**src/rtl/pulse_trigger_gen_if.sv**
```systemverilog
// Control/status bundle for pulse_trigger_gen: trigger and phase settings in,
// pulse output and sequence status out.
interface pulse_trigger_gen_if #(
    parameter int unsigned CNT_W = 8,
    parameter int unsigned NUM_W = 4
);
    logic             on;
    logic             mode;
    logic [CNT_W-1:0] delay_len;
    logic [CNT_W-1:0] high_len;
    logic [CNT_W-1:0] low_len;
    logic [NUM_W-1:0] num_pulses;
    logic             signal;
    logic             busy;
    logic             done;
    logic [NUM_W-1:0] pulse_cnt;

    modport master (
        output on, mode, delay_len, high_len, low_len, num_pulses,
        input  signal, busy, done, pulse_cnt
    );

    modport slave (
        input  on, mode, delay_len, high_len, low_len, num_pulses,
        output signal, busy, done, pulse_cnt
    );
endinterface

```
**src/rtl/pulse_trigger_gen.sv**
```systemverilog
// Programmable pulse generator: optional start delay, then a burst of N pulses or a
// continuous high/low train gated by the trigger level.
module pulse_trigger_gen #(
    parameter int unsigned CNT_W = 8,
    parameter int unsigned NUM_W = 4
) (
    input logic               clock,
    input logic               reset,
    pulse_trigger_gen_if.slave bus
);
    typedef enum logic [1:0] {StIdle, StDelay, StHigh, StLow} state_e;

    state_e           state_q, state_d;
    logic [CNT_W-1:0] cnt_q, cnt_d;
    logic [NUM_W-1:0] pulse_cnt_q, pulse_cnt_d;
    logic             on_q, signal_q, done_q;
    logic             mode_q;
    logic [CNT_W-1:0] high_q, low_q;
    logic [NUM_W-1:0] num_q;
    logic             start, latch_en, last_pulse;
    logic [NUM_W-1:0] pulse_inc;

    // Phase counter is loaded with length-1 so that a zero length behaves as one cycle.
    function automatic logic [CNT_W-1:0] len_m1(input logic [CNT_W-1:0] len);
        return (len == '0) ? '0 : len - CNT_W'(1);
    endfunction

    assign start      = bus.on & ~on_q;
    assign pulse_inc  = (pulse_cnt_q == '1) ? pulse_cnt_q : pulse_cnt_q + NUM_W'(1);
    assign last_pulse = (pulse_inc == num_q);

    always_comb begin
        state_d     = state_q;
        cnt_d       = cnt_q;
        pulse_cnt_d = pulse_cnt_q;
        latch_en    = 1'b0;
        unique case (state_q)
            StIdle: begin
                if (start) begin
                    latch_en    = 1'b1;
                    pulse_cnt_d = '0;
                    // A zero-pulse burst still passes through DELAY so it completes with done.
                    if (bus.delay_len != '0 || (!bus.mode && bus.num_pulses == '0)) begin
                        state_d = StDelay;
                        cnt_d   = len_m1(bus.delay_len);
                    end else begin
                        state_d = StHigh;
                        cnt_d   = len_m1(bus.high_len);
                    end
                end
            end
            StDelay: begin
                if (mode_q && !bus.on) begin
                    state_d = StIdle;
                end else if (cnt_q == '0) begin
                    if (!mode_q && num_q == '0) begin
                        state_d = StIdle;
                    end else begin
                        state_d = StHigh;
                        cnt_d   = len_m1(high_q);
                    end
                end else begin
                    cnt_d = cnt_q - CNT_W'(1);
                end
            end
            StHigh: begin
                if (cnt_q == '0) begin
                    pulse_cnt_d = pulse_inc;
                    if (mode_q ? !bus.on : last_pulse) begin
                        state_d = StIdle;
                    end else begin
                        state_d = StLow;
                        cnt_d   = len_m1(low_q);
                    end
                end else begin
                    cnt_d = cnt_q - CNT_W'(1);
                end
            end
            StLow: begin
                if (mode_q && !bus.on) begin
                    state_d = StIdle;
                end else if (cnt_q == '0) begin
                    state_d = StHigh;
                    cnt_d   = len_m1(high_q);
                end else begin
                    cnt_d = cnt_q - CNT_W'(1);
                end
            end
            default: state_d = StIdle;
        endcase
    end

    always_ff @(posedge clock) begin
        if (reset) begin
            state_q     <= StIdle;
            cnt_q       <= '0;
            pulse_cnt_q <= '0;
            on_q        <= 1'b0;
            signal_q    <= 1'b0;
            done_q      <= 1'b0;
            mode_q      <= 1'b0;
            high_q      <= '0;
            low_q       <= '0;
            num_q       <= '0;
        end else begin
            state_q     <= state_d;
            cnt_q       <= cnt_d;
            pulse_cnt_q <= pulse_cnt_d;
            on_q        <= bus.on;
            signal_q    <= (state_d == StHigh);
            done_q      <= (state_q != StIdle) && (state_d == StIdle);
            if (latch_en) begin
                mode_q <= bus.mode;
                high_q <= bus.high_len;
                low_q  <= bus.low_len;
                num_q  <= bus.num_pulses;
            end
        end
    end

    assign bus.signal    = signal_q;
    assign bus.busy      = (state_q != StIdle);
    assign bus.done      = done_q;
    assign bus.pulse_cnt = pulse_cnt_q;
endmodule

```
**src/flat_wrapper.sv**
```systemverilog
// flat-port wrapper written by rule: the top's interface ports become plain ports
module pulse_trigger_gen_flat 
#(
    parameter int unsigned CNT_W = 8,
    parameter int unsigned NUM_W = 4
)
  (clock, reset, bus_on, bus_mode, bus_delay_len, bus_high_len, bus_low_len, bus_num_pulses, bus_signal, bus_busy, bus_done, bus_pulse_cnt);
  pulse_trigger_gen_if #(.CNT_W(CNT_W), .NUM_W(NUM_W)) bus_i ();
  input logic clock;
  input logic reset;
  input wire logic [$bits(bus_i.on)-1:0] bus_on;
  input wire logic [$bits(bus_i.mode)-1:0] bus_mode;
  input wire logic [$bits(bus_i.delay_len)-1:0] bus_delay_len;
  input wire logic [$bits(bus_i.high_len)-1:0] bus_high_len;
  input wire logic [$bits(bus_i.low_len)-1:0] bus_low_len;
  input wire logic [$bits(bus_i.num_pulses)-1:0] bus_num_pulses;
  output wire logic [$bits(bus_i.signal)-1:0] bus_signal;
  output wire logic [$bits(bus_i.busy)-1:0] bus_busy;
  output wire logic [$bits(bus_i.done)-1:0] bus_done;
  output wire logic [$bits(bus_i.pulse_cnt)-1:0] bus_pulse_cnt;
  assign bus_i.on = bus_on;
  assign bus_i.mode = bus_mode;
  assign bus_i.delay_len = bus_delay_len;
  assign bus_i.high_len = bus_high_len;
  assign bus_i.low_len = bus_low_len;
  assign bus_i.num_pulses = bus_num_pulses;
  assign bus_signal = bus_i.signal;
  assign bus_busy = bus_i.busy;
  assign bus_done = bus_i.done;
  assign bus_pulse_cnt = bus_i.pulse_cnt;
  pulse_trigger_gen #(.CNT_W(CNT_W), .NUM_W(NUM_W)) u_core (.clock(clock), .reset(reset), .bus(bus_i));
endmodule
```
**config.mk**
```make
export PLATFORM = asap7
export DESIGN_NAME = pulse_trigger_gen_flat
export DESIGN_NICKNAME = d
export VERILOG_FILES = /design/src/rtl/pulse_trigger_gen_if.sv /design/src/rtl/pulse_trigger_gen.sv /design/src/flat_wrapper.sv
export SDC_FILE = /design/constraint.sdc
export NUM_CORES = 1
export LEC_CHECK = 0
export BUFFER_PORTS_ARGS = -buffer_cell BUFx3_ASAP7_75t_R
export CAP_MARGIN = 25
export CORE_UTILIZATION = 52
export CORNER = BC
export CTS_BUF_LIST = BUFx8_ASAP7_75t_R
export DETAILED_ROUTE_END_ITERATION = 10
export GPL_TIMING_DRIVEN = 0
export MAX_ROUTING_LAYER = M5
export PLACE_DENSITY = 0.76
export SLEW_MARGIN = 30
export SYNTH_ARGS = -nofsm -noshare
export SYNTH_HDL_FRONTEND = slang
export SYNTH_SLANG_ARGS = --single-unit
```
**constraint.sdc**
```tcl
# times in ps, capacitances in fF
create_clock -name clock -period 335 [get_ports clock]
set_input_delay 50.25 -clock clock [delete_from_list [all_inputs] [get_ports clock]]
set_output_delay 50.25 -clock clock [all_outputs]
set_load 2 [all_outputs]
```
==> results.md, run 1 <==
* HP Class: input port to register
* # H-tree levels at 2
* CTS clk-pin slew, worst paths at about 13 ps
* Synth Register Bits at 38
* Routed wl M4 at around 76 microns
* Final period util at 73.8%
* Top-area cell type share of the netlist area at between 20 and 30%
* Clock Tree Root: BUFx8
* Setup crit end kind: register
* Die area at about 110 sq um
* Max Cap Violations at 0
* Worst Reg2Reg Path Length in Cells at 7
* Most frequent cells in the layout: BUFx3, DFFHQNx1, OA211x2
* CORE AREA at ~72 sq um
* Avg Cell Area, Syn at between 0.1 and 0.15 sq um
* Arr. time, crit path at between 200 and 300 ps
* N_diodes at 0
* Die X at approximately 11 microns
* Top post-synthesis cells by area: DFFHQNx1, OA211x2, NAND2x1
* I/O Pins at 39
* I/O Buffers at 38
* # hold bufs at CTS at 0
* Gpl congestion at approximately 0.64
* Post-CTS Setup Inserts at 0
* Worst-skew pair later-pin latency at approximately 38 ps
* Unrepaired setup endpoints after global routing: false
* Fin. max-slew vios at 0
* Synthesized area at between 30 and 40 sq um
* Syn nets at approximately 340
* Worst Hold Depth at 2
* Post-CTS sizing at 0
* Max FO, Critical Path at 10
* Synthesized netlist cell count at 311
* Status: completed
* Placed cells at slightly above 400
* Tot Pwr at 676 uW
* Router iterations before antenna repair at 4
* Final hold vios at 0
* Yosys warning count at 1
* Post-DR wirelength/cell at 1.92 microns
* Nets at a little under 400
* Initial DRC count at 61
* Worst path top cell family by delay: simple AND/OR/NAND/NOR gates
* Place WS at between 70 and 80 ps
* Register area share after synthesis at between 20% and 30%
* Worst setup margin at between 80 and 90 ps
* Remaining DRCs at 0
* Synth cell types at 36
* TritonCTS clock tree: built
* First-pass GRT wire length at between 1000 and 1500 microns
* CTS max path bufs at 2
* Crit path buffers/inverters at 0
* Main synth FF type: DFFHQNx1
* WL final at roughly 800 microns
* Post-synth ARST share at 0%
* Crit path max-delay cell type: DFFHQNx1
* CP Class: register to register
* Req. time, crit path at around 360 ps
* Tightest Pin Transition at 59.8 ps
* Fmax at 4040 MHz
* Final std cells w/o fill at between 400 and 500
* Vias per cell at just over 7
* Gr ovfl total at 0
* Largest net degree at the start of global routing at 13
* CP peak stage delay at 55 ps
* Final core utilization at roughly 63%
* Slew HR at about four fifths
* Total track usage at 11.6%
* Row Count at 31
* Initial core utilization at 53.7%
* Synth area leader: DFFHQNx1
* Worst path depth at 7
* M2 wire length at 321 microns
* Sink Count at 38
* Final setup fails at 0
* Remaining antenna violation count after routing at 0
* Peak VDD IR at 3.75 mV
* Total CTS buffers at 5
* Pleak at slightly below 30 nW
* Hpwl dp at about 630 microns
* M3 WL at ~380 microns
* Crit-path cells: OR3x1 -> NAND3x1 -> AND5x1 -> AND4x1 -> OAI21x1 -> NOR2x2 -> OA211x2
* Vias in the first global route at around 2700
* Share of cells above drive strength 1 at 42.6%
* Fin Setup TNS at 0 ps
* Startpoint Class: register
* Die height at approximately 11 microns
* Pwr dens at about 15000 nW/um^2
* Routed via count at between 2000 and 3000
* Skew final at 2.81 ps
* Syn-to-layout area delta at 16.4%
* Final Critical Period at 247 ps
-- stage by stage --
step	hold WS (ps)	area [sq um]
after floorplan	45.5	38.6
after global placement	51.6	43.7
after detailed placement	53.1	43.7
after CTS	21.1	44.9
after global routing	21.2	44.9
final	20.9	44.9
-- final cells by class --
class,instances,area [sq um]
fillers,388,26.9
multi-input cells,231,25.1
flip-flops and latches,38,11.1
repair buffers,38,3.32
well taps,62,1.81
plain buffers,15,1.24
inverters,27,1.21
clock buffers,6,1.05
clock inverters,2,0.146
-- state kept, by name (all words and copies together) (netlist names) --
register,cells
u_core.num_q,4
u_core.bus.pulse_cnt,4
u_core.high_q,8
u_core.bus.done,1
u_core.state_q,2
u_core.bus.signal,1
u_core.mode_q,1
u_core.on_q,1
u_core.low_q,8
u_core.cnt_q,8
-- logic make-up after synthesis --
family / count (synthesis) / share of synthesized area, %
xor gates and xnor gates: 19 / 7.93
DFF: 38 / 28.7
AOI/OAI and AO/OA: 87 / 26.6
buffers and inverters: 42 / 6.34
and+or+nand+nor: 125 / 30.4
-- report_power, final --
group          switching (mW)  internal (mW)  leakage [nW]  total, mW
combinational           0.139          0.156          22.5      0.294
clock                  0.0646         0.0837          1.01      0.148
sequential             0.0269          0.207          6.15      0.234
-- worst paths after layout --
| kind | from | endpoint | slack [ps] |
|---|---|---|---|
| worst max register to register | u_core.bus.pulse_cnt[1] | u_core.cnt_q[7] | 88 |
| worst max-delay path | u_core.bus.pulse_cnt[1] | u_core.cnt_q[7] | 88 |
| worst min-delay path | reset | u_core.bus.pulse_cnt[3] | 21 |
| worst min register to register | u_core.bus.pulse_cnt[3] | u_core.bus.pulse_cnt[3] | 54 |
-- per-layer routing --
metal / vias to the layer above / GRT usage, % / share of wire (%)
M6: 0 / - / 0
M2: 1580 / 21.4 / 40
M4: 34 / 1.96 / 9.4
M3: 164 / 17.2 / 47
M1: 1216 / - / -
M7: - / - / 0
M5: 0 / 2.72 / 3.7
-- cell usage after synthesis (6+ instances only) --
cell and n:
NOR2x1 12, BUFx2 13, AND4x1 7, AO22x1 7, AOI21x1 6, AND3x1 14, AND2x2 11, XNOR2x2 13
DFFHQNx1 38, OAI21x1 7, OR3x1 24, INVx1 25, OA21x2 12, OR2x2 9, NAND2x1 30, AO21x1 8
OA211x2 32
No activity file was read; power rests on OpenSTA's default activity.
==> run 2, diff against run 1 <==
--- a/config.mk
+++ b/config.mk
@@ -5,6 +5,7 @@
 export SDC_FILE = /design/constraint.sdc
 export NUM_CORES = 1
 export LEC_CHECK = 0
+export ABC_AREA = 1
 export BUFFER_PORTS_ARGS = -buffer_cell BUFx3_ASAP7_75t_R
 export CAP_MARGIN = 25
 export CORE_UTILIZATION = 52
@@ -13,7 +14,7 @@
 export DETAILED_ROUTE_END_ITERATION = 10
 export GPL_TIMING_DRIVEN = 0
 export MAX_ROUTING_LAYER = M5
-export PLACE_DENSITY = 0.76
+export PLACE_DENSITY = 0.79
 export SLEW_MARGIN = 30
 export SYNTH_ARGS = -nofsm -noshare
 export SYNTH_HDL_FRONTEND = slang
==> constraint.sdc (replaced) <==
# times in ps, capacitances in fF
create_clock -name clock -period 200 [get_ports clock]
set_input_delay 30 -clock clock [delete_from_list [all_inputs] [get_ports clock]]
set_output_delay 30 -clock clock [all_outputs]
set_load 2 [all_outputs]
==> results.md, run 2 <==
* Worst path top cell family by delay: compound AO/OA/AOI/OAI gates
* Pleak at 34.7 nW
* Slew HR at between 80% and 90%
* Startpoint Class: register
* Yosys warning count at 1
* Skew final at 2.20 ps
* Sw Ratio at 41.5%
* Synth cell types at 30
* Nets at ~460
* Failing checks: negative setup slack
* Clock power frac at 13.5%
* Crit path buffers/inverters at 2
* TritonCTS clock tree: built
* Peak VDD IR at 8.10 mV
* Register share of total power at 24.9%
* CTS clk-pin slew, worst paths at 13 ps
* Combinational power share at between 60% and 70%
* Top post-synthesis cells by area: DFFHQNx1, OA21x2, OAI21x1
* Tot Pwr at roughly 1.8 mW
* Arr. time, crit path at approximately 260 ps
* Main synth FF type: DFFHQNx1
* First-pass GRT wire length at 1340 microns
* Count leader, synth: INVx1
* I/O Buffers at 38
* WL final at around 820 microns
* Die X at roughly 11 microns
* Fin. max-slew vios at 0
* Crit-path cells: NOR2x2 -> BUFx3 -> XOR2x2 -> AOI21x1 -> OAI21x1 -> OAI21x1 -> AOI21x1 -> OAI21x1 -> NAND3x2 -> BUFx6f -> OAI21x1 -> NOR2x2
* Adder-Cell Fraction of Synth Area at 0%
* Worst-skew pair later-pin latency at roughly 37 ps
* Most frequent cells in the layout: BUFx3, OA21x2, INVx1
* Combinational family with the most area after synthesis: compound AO/OA/AOI/OAI gates
* Post-DR wirelength/cell at 1.66 microns
* Routed via count at 3157
* Sink Count at 38
* XOR/XNOR Fraction of Synth Area at 7.03%
* CTS max path bufs at 2
* Total track usage at between 10% and 20%
* Row Count at 33
* Share of cells above drive strength 1 at a little under half
* Synthesized area at around 43 sq um
* Syn-to-layout area delta at 20.8%
* Status: complete, but fails checks
* Final setup fails at 11
* Total CTS buffers at 5
* # hold bufs at CTS at 0
* Tightest Pin Transition at 49.5 ps
* Post-synth ARST share at 0%
* Fmax at between 4000 and 5000 MHz
* N_diodes at 0
* Place WS at -60.4 ps
* Pwr dens at ~35000 nW/um^2
* Unrepaired setup endpoints after global routing: true
* Register area share after synthesis at 25.5%
* Final period util at 118%
* M2 wire length at 339 microns
* Setup crit end kind: register
* Clock Tree Root: BUFx8
* Fin Setup TNS at -343 ps
* M3 WL at 409 microns
* Final Critical Period at 235 ps
* Final hold vios at 0
* Largest net degree at the start of global routing at 13
* Synthesized netlist cell count at about 370
* CP Class: register to register
* Remaining DRCs at 0
* Gr ovfl total at 0
* Vias in the first global route at between 3000 and 4000
* Fillers at between 400 and 500
* Vias per cell at about 6.4
* Sw power at roughly 760 uW
* Gpl congestion at approximately 0.6
* Most common cell after layout, fill and taps aside: BUFx3
* Top flop regs: u_core.cnt_q x8, u_core.high_q x8, u_core.low_q x8
* Synth area leader: DFFHQNx1
* Most Frequent Cell on Critical Path: OAI21x1
* Syn nets at 397
* Compound-Gate Fraction of Synth Area at between 30% and 40%
* Simple-Gate Fraction of Synth Area at 29.4%
* Crit path max-delay cell type: DFFHQNx2
* Req. time, crit path at 229 ps
* I/O Pins at 39
* HP Class: input port to register
* Initial DRC count at 31
* CORE AREA at roughly 81 sq um
* Max FO, Critical Path at 5
* Top sig layer: M5
* Max Cap Violations at 0
* Die area at ~120 sq um
* # H-tree levels at 2
* Routed wl M4 at 50 microns
* Top-area cell type share of the netlist area at roughly 26%
* Synth Register Bits at 38
* Initial core utilization at 53.7%
* Worst setup margin at -35.5 ps
* Hpwl dp at 661 microns
* Avg Cell Area, Syn at 0.119 sq um
* Remaining antenna violation count after routing at 0
* CP peak stage delay at 49 ps
* Internal at approximately 1.1 mW
* Top cells by count, synth: INVx1, OA21x2, DFFHQNx1
* Die height at roughly 11 microns
* Router iterations before antenna repair at 2
## run 2: cell type report
type                       instances  area, sq um  share of cell area [%]
buffer                            11        0.962                    1.84
clock buffer                       6         1.05                    2.00
sequential                        38         11.1                    21.2
clock inverter                     2        0.146                   0.278
multi-input combinational        261         29.4                    56.1
timing repair buffer              58         5.31                    10.1
inverter                          55         2.51                    4.79
tap                               66         1.92                    3.67
## run 2: per-stage QoR
step	util, %	instances	area [sq um]	hold WS [ps]
2_1_floorplan	-	365	43.7	26.0
3_3_place_gp	60.6	469	48.9	45.1
3_5_place_dp	60.6	469	48.9	45.2
4_1_cts	63.7	490	51.5	5.80
5_1_grt	64.8	497	52.4	5.72
6_report	64.8	497	52.4	5.02
## run 2: path summary, 6_finish.rpt
kind	end	startpoint	depth (start not counted)	slack (ps)
setup / recovery	u_core.cnt_q[3]	u_core.bus.pulse_cnt[0]	12	-35
hold / removal	u_core.bus.done	reset	2	5
setup reg to reg	u_core.cnt_q[3]	u_core.bus.pulse_cnt[0]	12	-35
hold reg to reg	u_core.high_q[0]	u_core.high_q[0]	1	46
## run 2: kinds of logic after synthesis
kind of cell,count (synthesis)
xor gates and xnor gates,19
DFF,38
and+or+nand+nor,122
buffers and inverters,66
AOI/OAI and AO/OA,120
## run 2: worst register-to-register path, stage delays in order (launching register included)
cell	delay, ps
DFFHQNx2	49
NOR2x2	18
BUFx3	18
XOR2x2	24
AOI21x1	8
OAI21x1	11
OAI21x1	12
AOI21x1	12
OAI21x1	14
NAND3x2	23
BUFx6f	20
OAI21x1	11
NOR2x2	8
## run 2: per-layer routing
layer / vias up / GRT usage, %
M1: 1328 / -
M2: 1675 / 19.2
M3: 127 / 16.9
M4: 27 / 1.76
M5: 0 / 2.17
M6: 0 / -
M7: - / -
## run 2: timing repair
| item | in CTS | in global routing |
|---|---|---|
| gates cloned | 1 | 0 |
| pin swaps | 11 | 10 |
| resized for setup | 4 | 7 |
| setup buffers | 12 | 7 |
| hold endpoints to repair | 0 | 0 |
| setup endpoints to repair | 26 | 25 |
## run 2: power groups by stage
stage | registers (mW) | clock network (mW) | logic, mW
after global routing | 0.459 | 0.253 | 1.17
after floorplan | 0.465 | 0 | 0.908
final | 0.455 | 0.247 | 1.13
after CTS | 0.458 | 0.247 | 1.07
after global placement | 0.469 | 0 | 1.01
after detailed placement | 0.471 | 0 | 1.02
==> run 3, diff against run 2 <==
--- a/config.mk
+++ b/config.mk
@@ -15,6 +15,7 @@
 export GPL_TIMING_DRIVEN = 0
 export MAX_ROUTING_LAYER = M5
 export PLACE_DENSITY = 0.79
+export SKIP_LAST_GASP = 1
 export SLEW_MARGIN = 30
 export SYNTH_ARGS = -nofsm -noshare
 export SYNTH_HDL_FRONTEND = slang
==> results.md, run 3 (synthesis gave the netlist of run 2 again) <==
* Fin. max-slew vios at 0
* Row Count at 33
* Remaining antenna violation count after routing at 0
* I/O Buffers at 38
* Worst setup margin at -35.3 ps
* Total CTS buffers at 5
* I/O Pins at 39
* # H-tree levels at 2
* Nets at ~460
* Pleak at around 35 nW
* Largest net degree at the start of global routing at 13
* HP Class: input port to register
* First-pass GRT wire length at ~1300 microns
* Remaining DRCs at 0
* Startpoint Class: register
* Setup crit end kind: register
* Pwr dens at between 30000 and 40000 nW/um^2
* Vias per cell at between 6 and 7
* Slew HR at 84.5%
* WHS at roughly 4.9 ps
* Final setup fails at 11
* Initial core utilization at 53.7%
* Max Cap Violations at 0
* Most frequent cells in the layout: BUFx3, OA21x2, INVx1
* Final Critical Period at roughly 240 ps
* Post-DR wirelength/cell at ~1.7 microns
* Peak VDD IR at about 8.1 mV
* Fmax at around 4200 MHz
* CP startpoint: u_core.bus.pulse_cnt[0]
* TritonCTS clock tree: built
* Reg-to-Reg Start: u_core.bus.pulse_cnt[0]
* Hpwl dp at roughly 660 microns
* Router iterations before antenna repair at 2
* Sink Count at 38
* Total track usage at 10.8%
* Final hold vios at 0
* Die height at roughly 11 microns
* Most common cell after layout, fill and taps aside: BUFx3
* Die area at ~120 sq um
* Initial DRC count at 20
* Worst Reg2Reg Path Length in Cells at 12
* Tightest Pin Transition at 49.6 ps
* Status: complete, but fails checks
* Syn-to-layout area delta at 20.8%
* Worst-skew pair later-pin latency at around 37 ps
* Clock Tree Root: BUFx8
* Gpl congestion at 0.619
* Top flop regs: u_core.cnt_q x8, u_core.high_q x8, u_core.low_q x8
* Unrepaired setup endpoints after global routing: true
* N_diodes at 0
* Arr. time, crit path at roughly 260 ps
* CORE AREA at 80.8 sq um
* Req. time, crit path at 229 ps
* Failing checks: negative setup slack
* CTS max path bufs at 2
* Vias in the first global route at between 3000 and 4000
* Routed via count at 3197
* WL final at a little over 800 microns
* Max FO, Critical Path at 5
* Die X at ~11 microns
* Share of cells above drive strength 1 at a little under half
* # hold bufs at CTS at 0
* Tot Pwr at between 1.5 and 2 mW
* CP Class: register to register
* Min-delay src: reset
* Skew final at 1.81 ps
* Gr ovfl total at 0
* Final period util at 118%
* CTS clk-pin slew, worst paths at 13 ps
* Worst Hold Depth at 2
[run 3: cell counts in the layout (fill, tap and decap cells not counted)]
No cell type changed its count.
[run 3: per-layer routing]
layer | vias up | global-route usage [%] | routed length [microns]
M1 | 1328 | - | -
M2 | 1697 | 19.2 | 339
M3 | 145 | 16.9 | 405
M4 | 27 | 1.76 | 52
M5 | 0 | 2.17 | 24
M6 | 0 | - | 0
M7 | - | - | 0
[run 3: report_power, final]
part	internal (mW)	switching (mW)	total, mW
sequential	0.399	0.0553	0.455
combinational	0.531	0.596	1.13
clock	0.140	0.107	0.247
[run 3: worst max-delay path, stage by stage, from the launching register on]
cell,delay (ps)
DFFHQNx2,49
NOR2x2,17
BUFx3,17
XOR2x2,24
AOI21x1,8
OAI21x1,11
OAI21x1,12
AOI21x1,12
OAI21x1,14
NAND3x2,23
BUFx6f,19
OAI21x1,10
NOR2x2,8
[run 3: layout make-up]
cell class	count	area (sq um)
well taps	66	1.92
plain buffers	11	0.962
fillers	430	28.4
inverters	55	2.51
clock inverters	2	0.146
multi-input cells	261	29.4
repair buffers	58	5.31
clock buffers	6	1.05
flip-flops and latches	38	11.1
[run 3: path summary, 6_finish.rpt]
| path | to | slack, ps |
|---|---|---|
| max | u_core.cnt_q[7] | -35 |
| min | u_core.bus.done | 5 |
| max reg2reg | u_core.cnt_q[7] | -35 |
| min reg2reg | u_core.high_q[0] | 46 |
[run 3: metrics by stage]
stage	setup slack, ps	cells	TNS [ps]	utilization [%]	area [sq um]
after floorplan	-45.1	365	-425	-	43.7
after global placement	-57.0	469	-690	60.6	48.9
after detailed placement	-60.4	469	-746	60.6	48.9
after CTS	-37.8	490	-382	63.7	51.5
after global routing	-42.1	497	-421	64.8	52.4
final	-35.3	497	-343	64.8	52.4
[run 3: repair_timing]
action                     4_1_cts  5_1_grt
cloned                           1        0
setup buffers                   12        7
pin swaps                       11       10
gates resized for setup          4        7
setup endpoints to repair       26       25
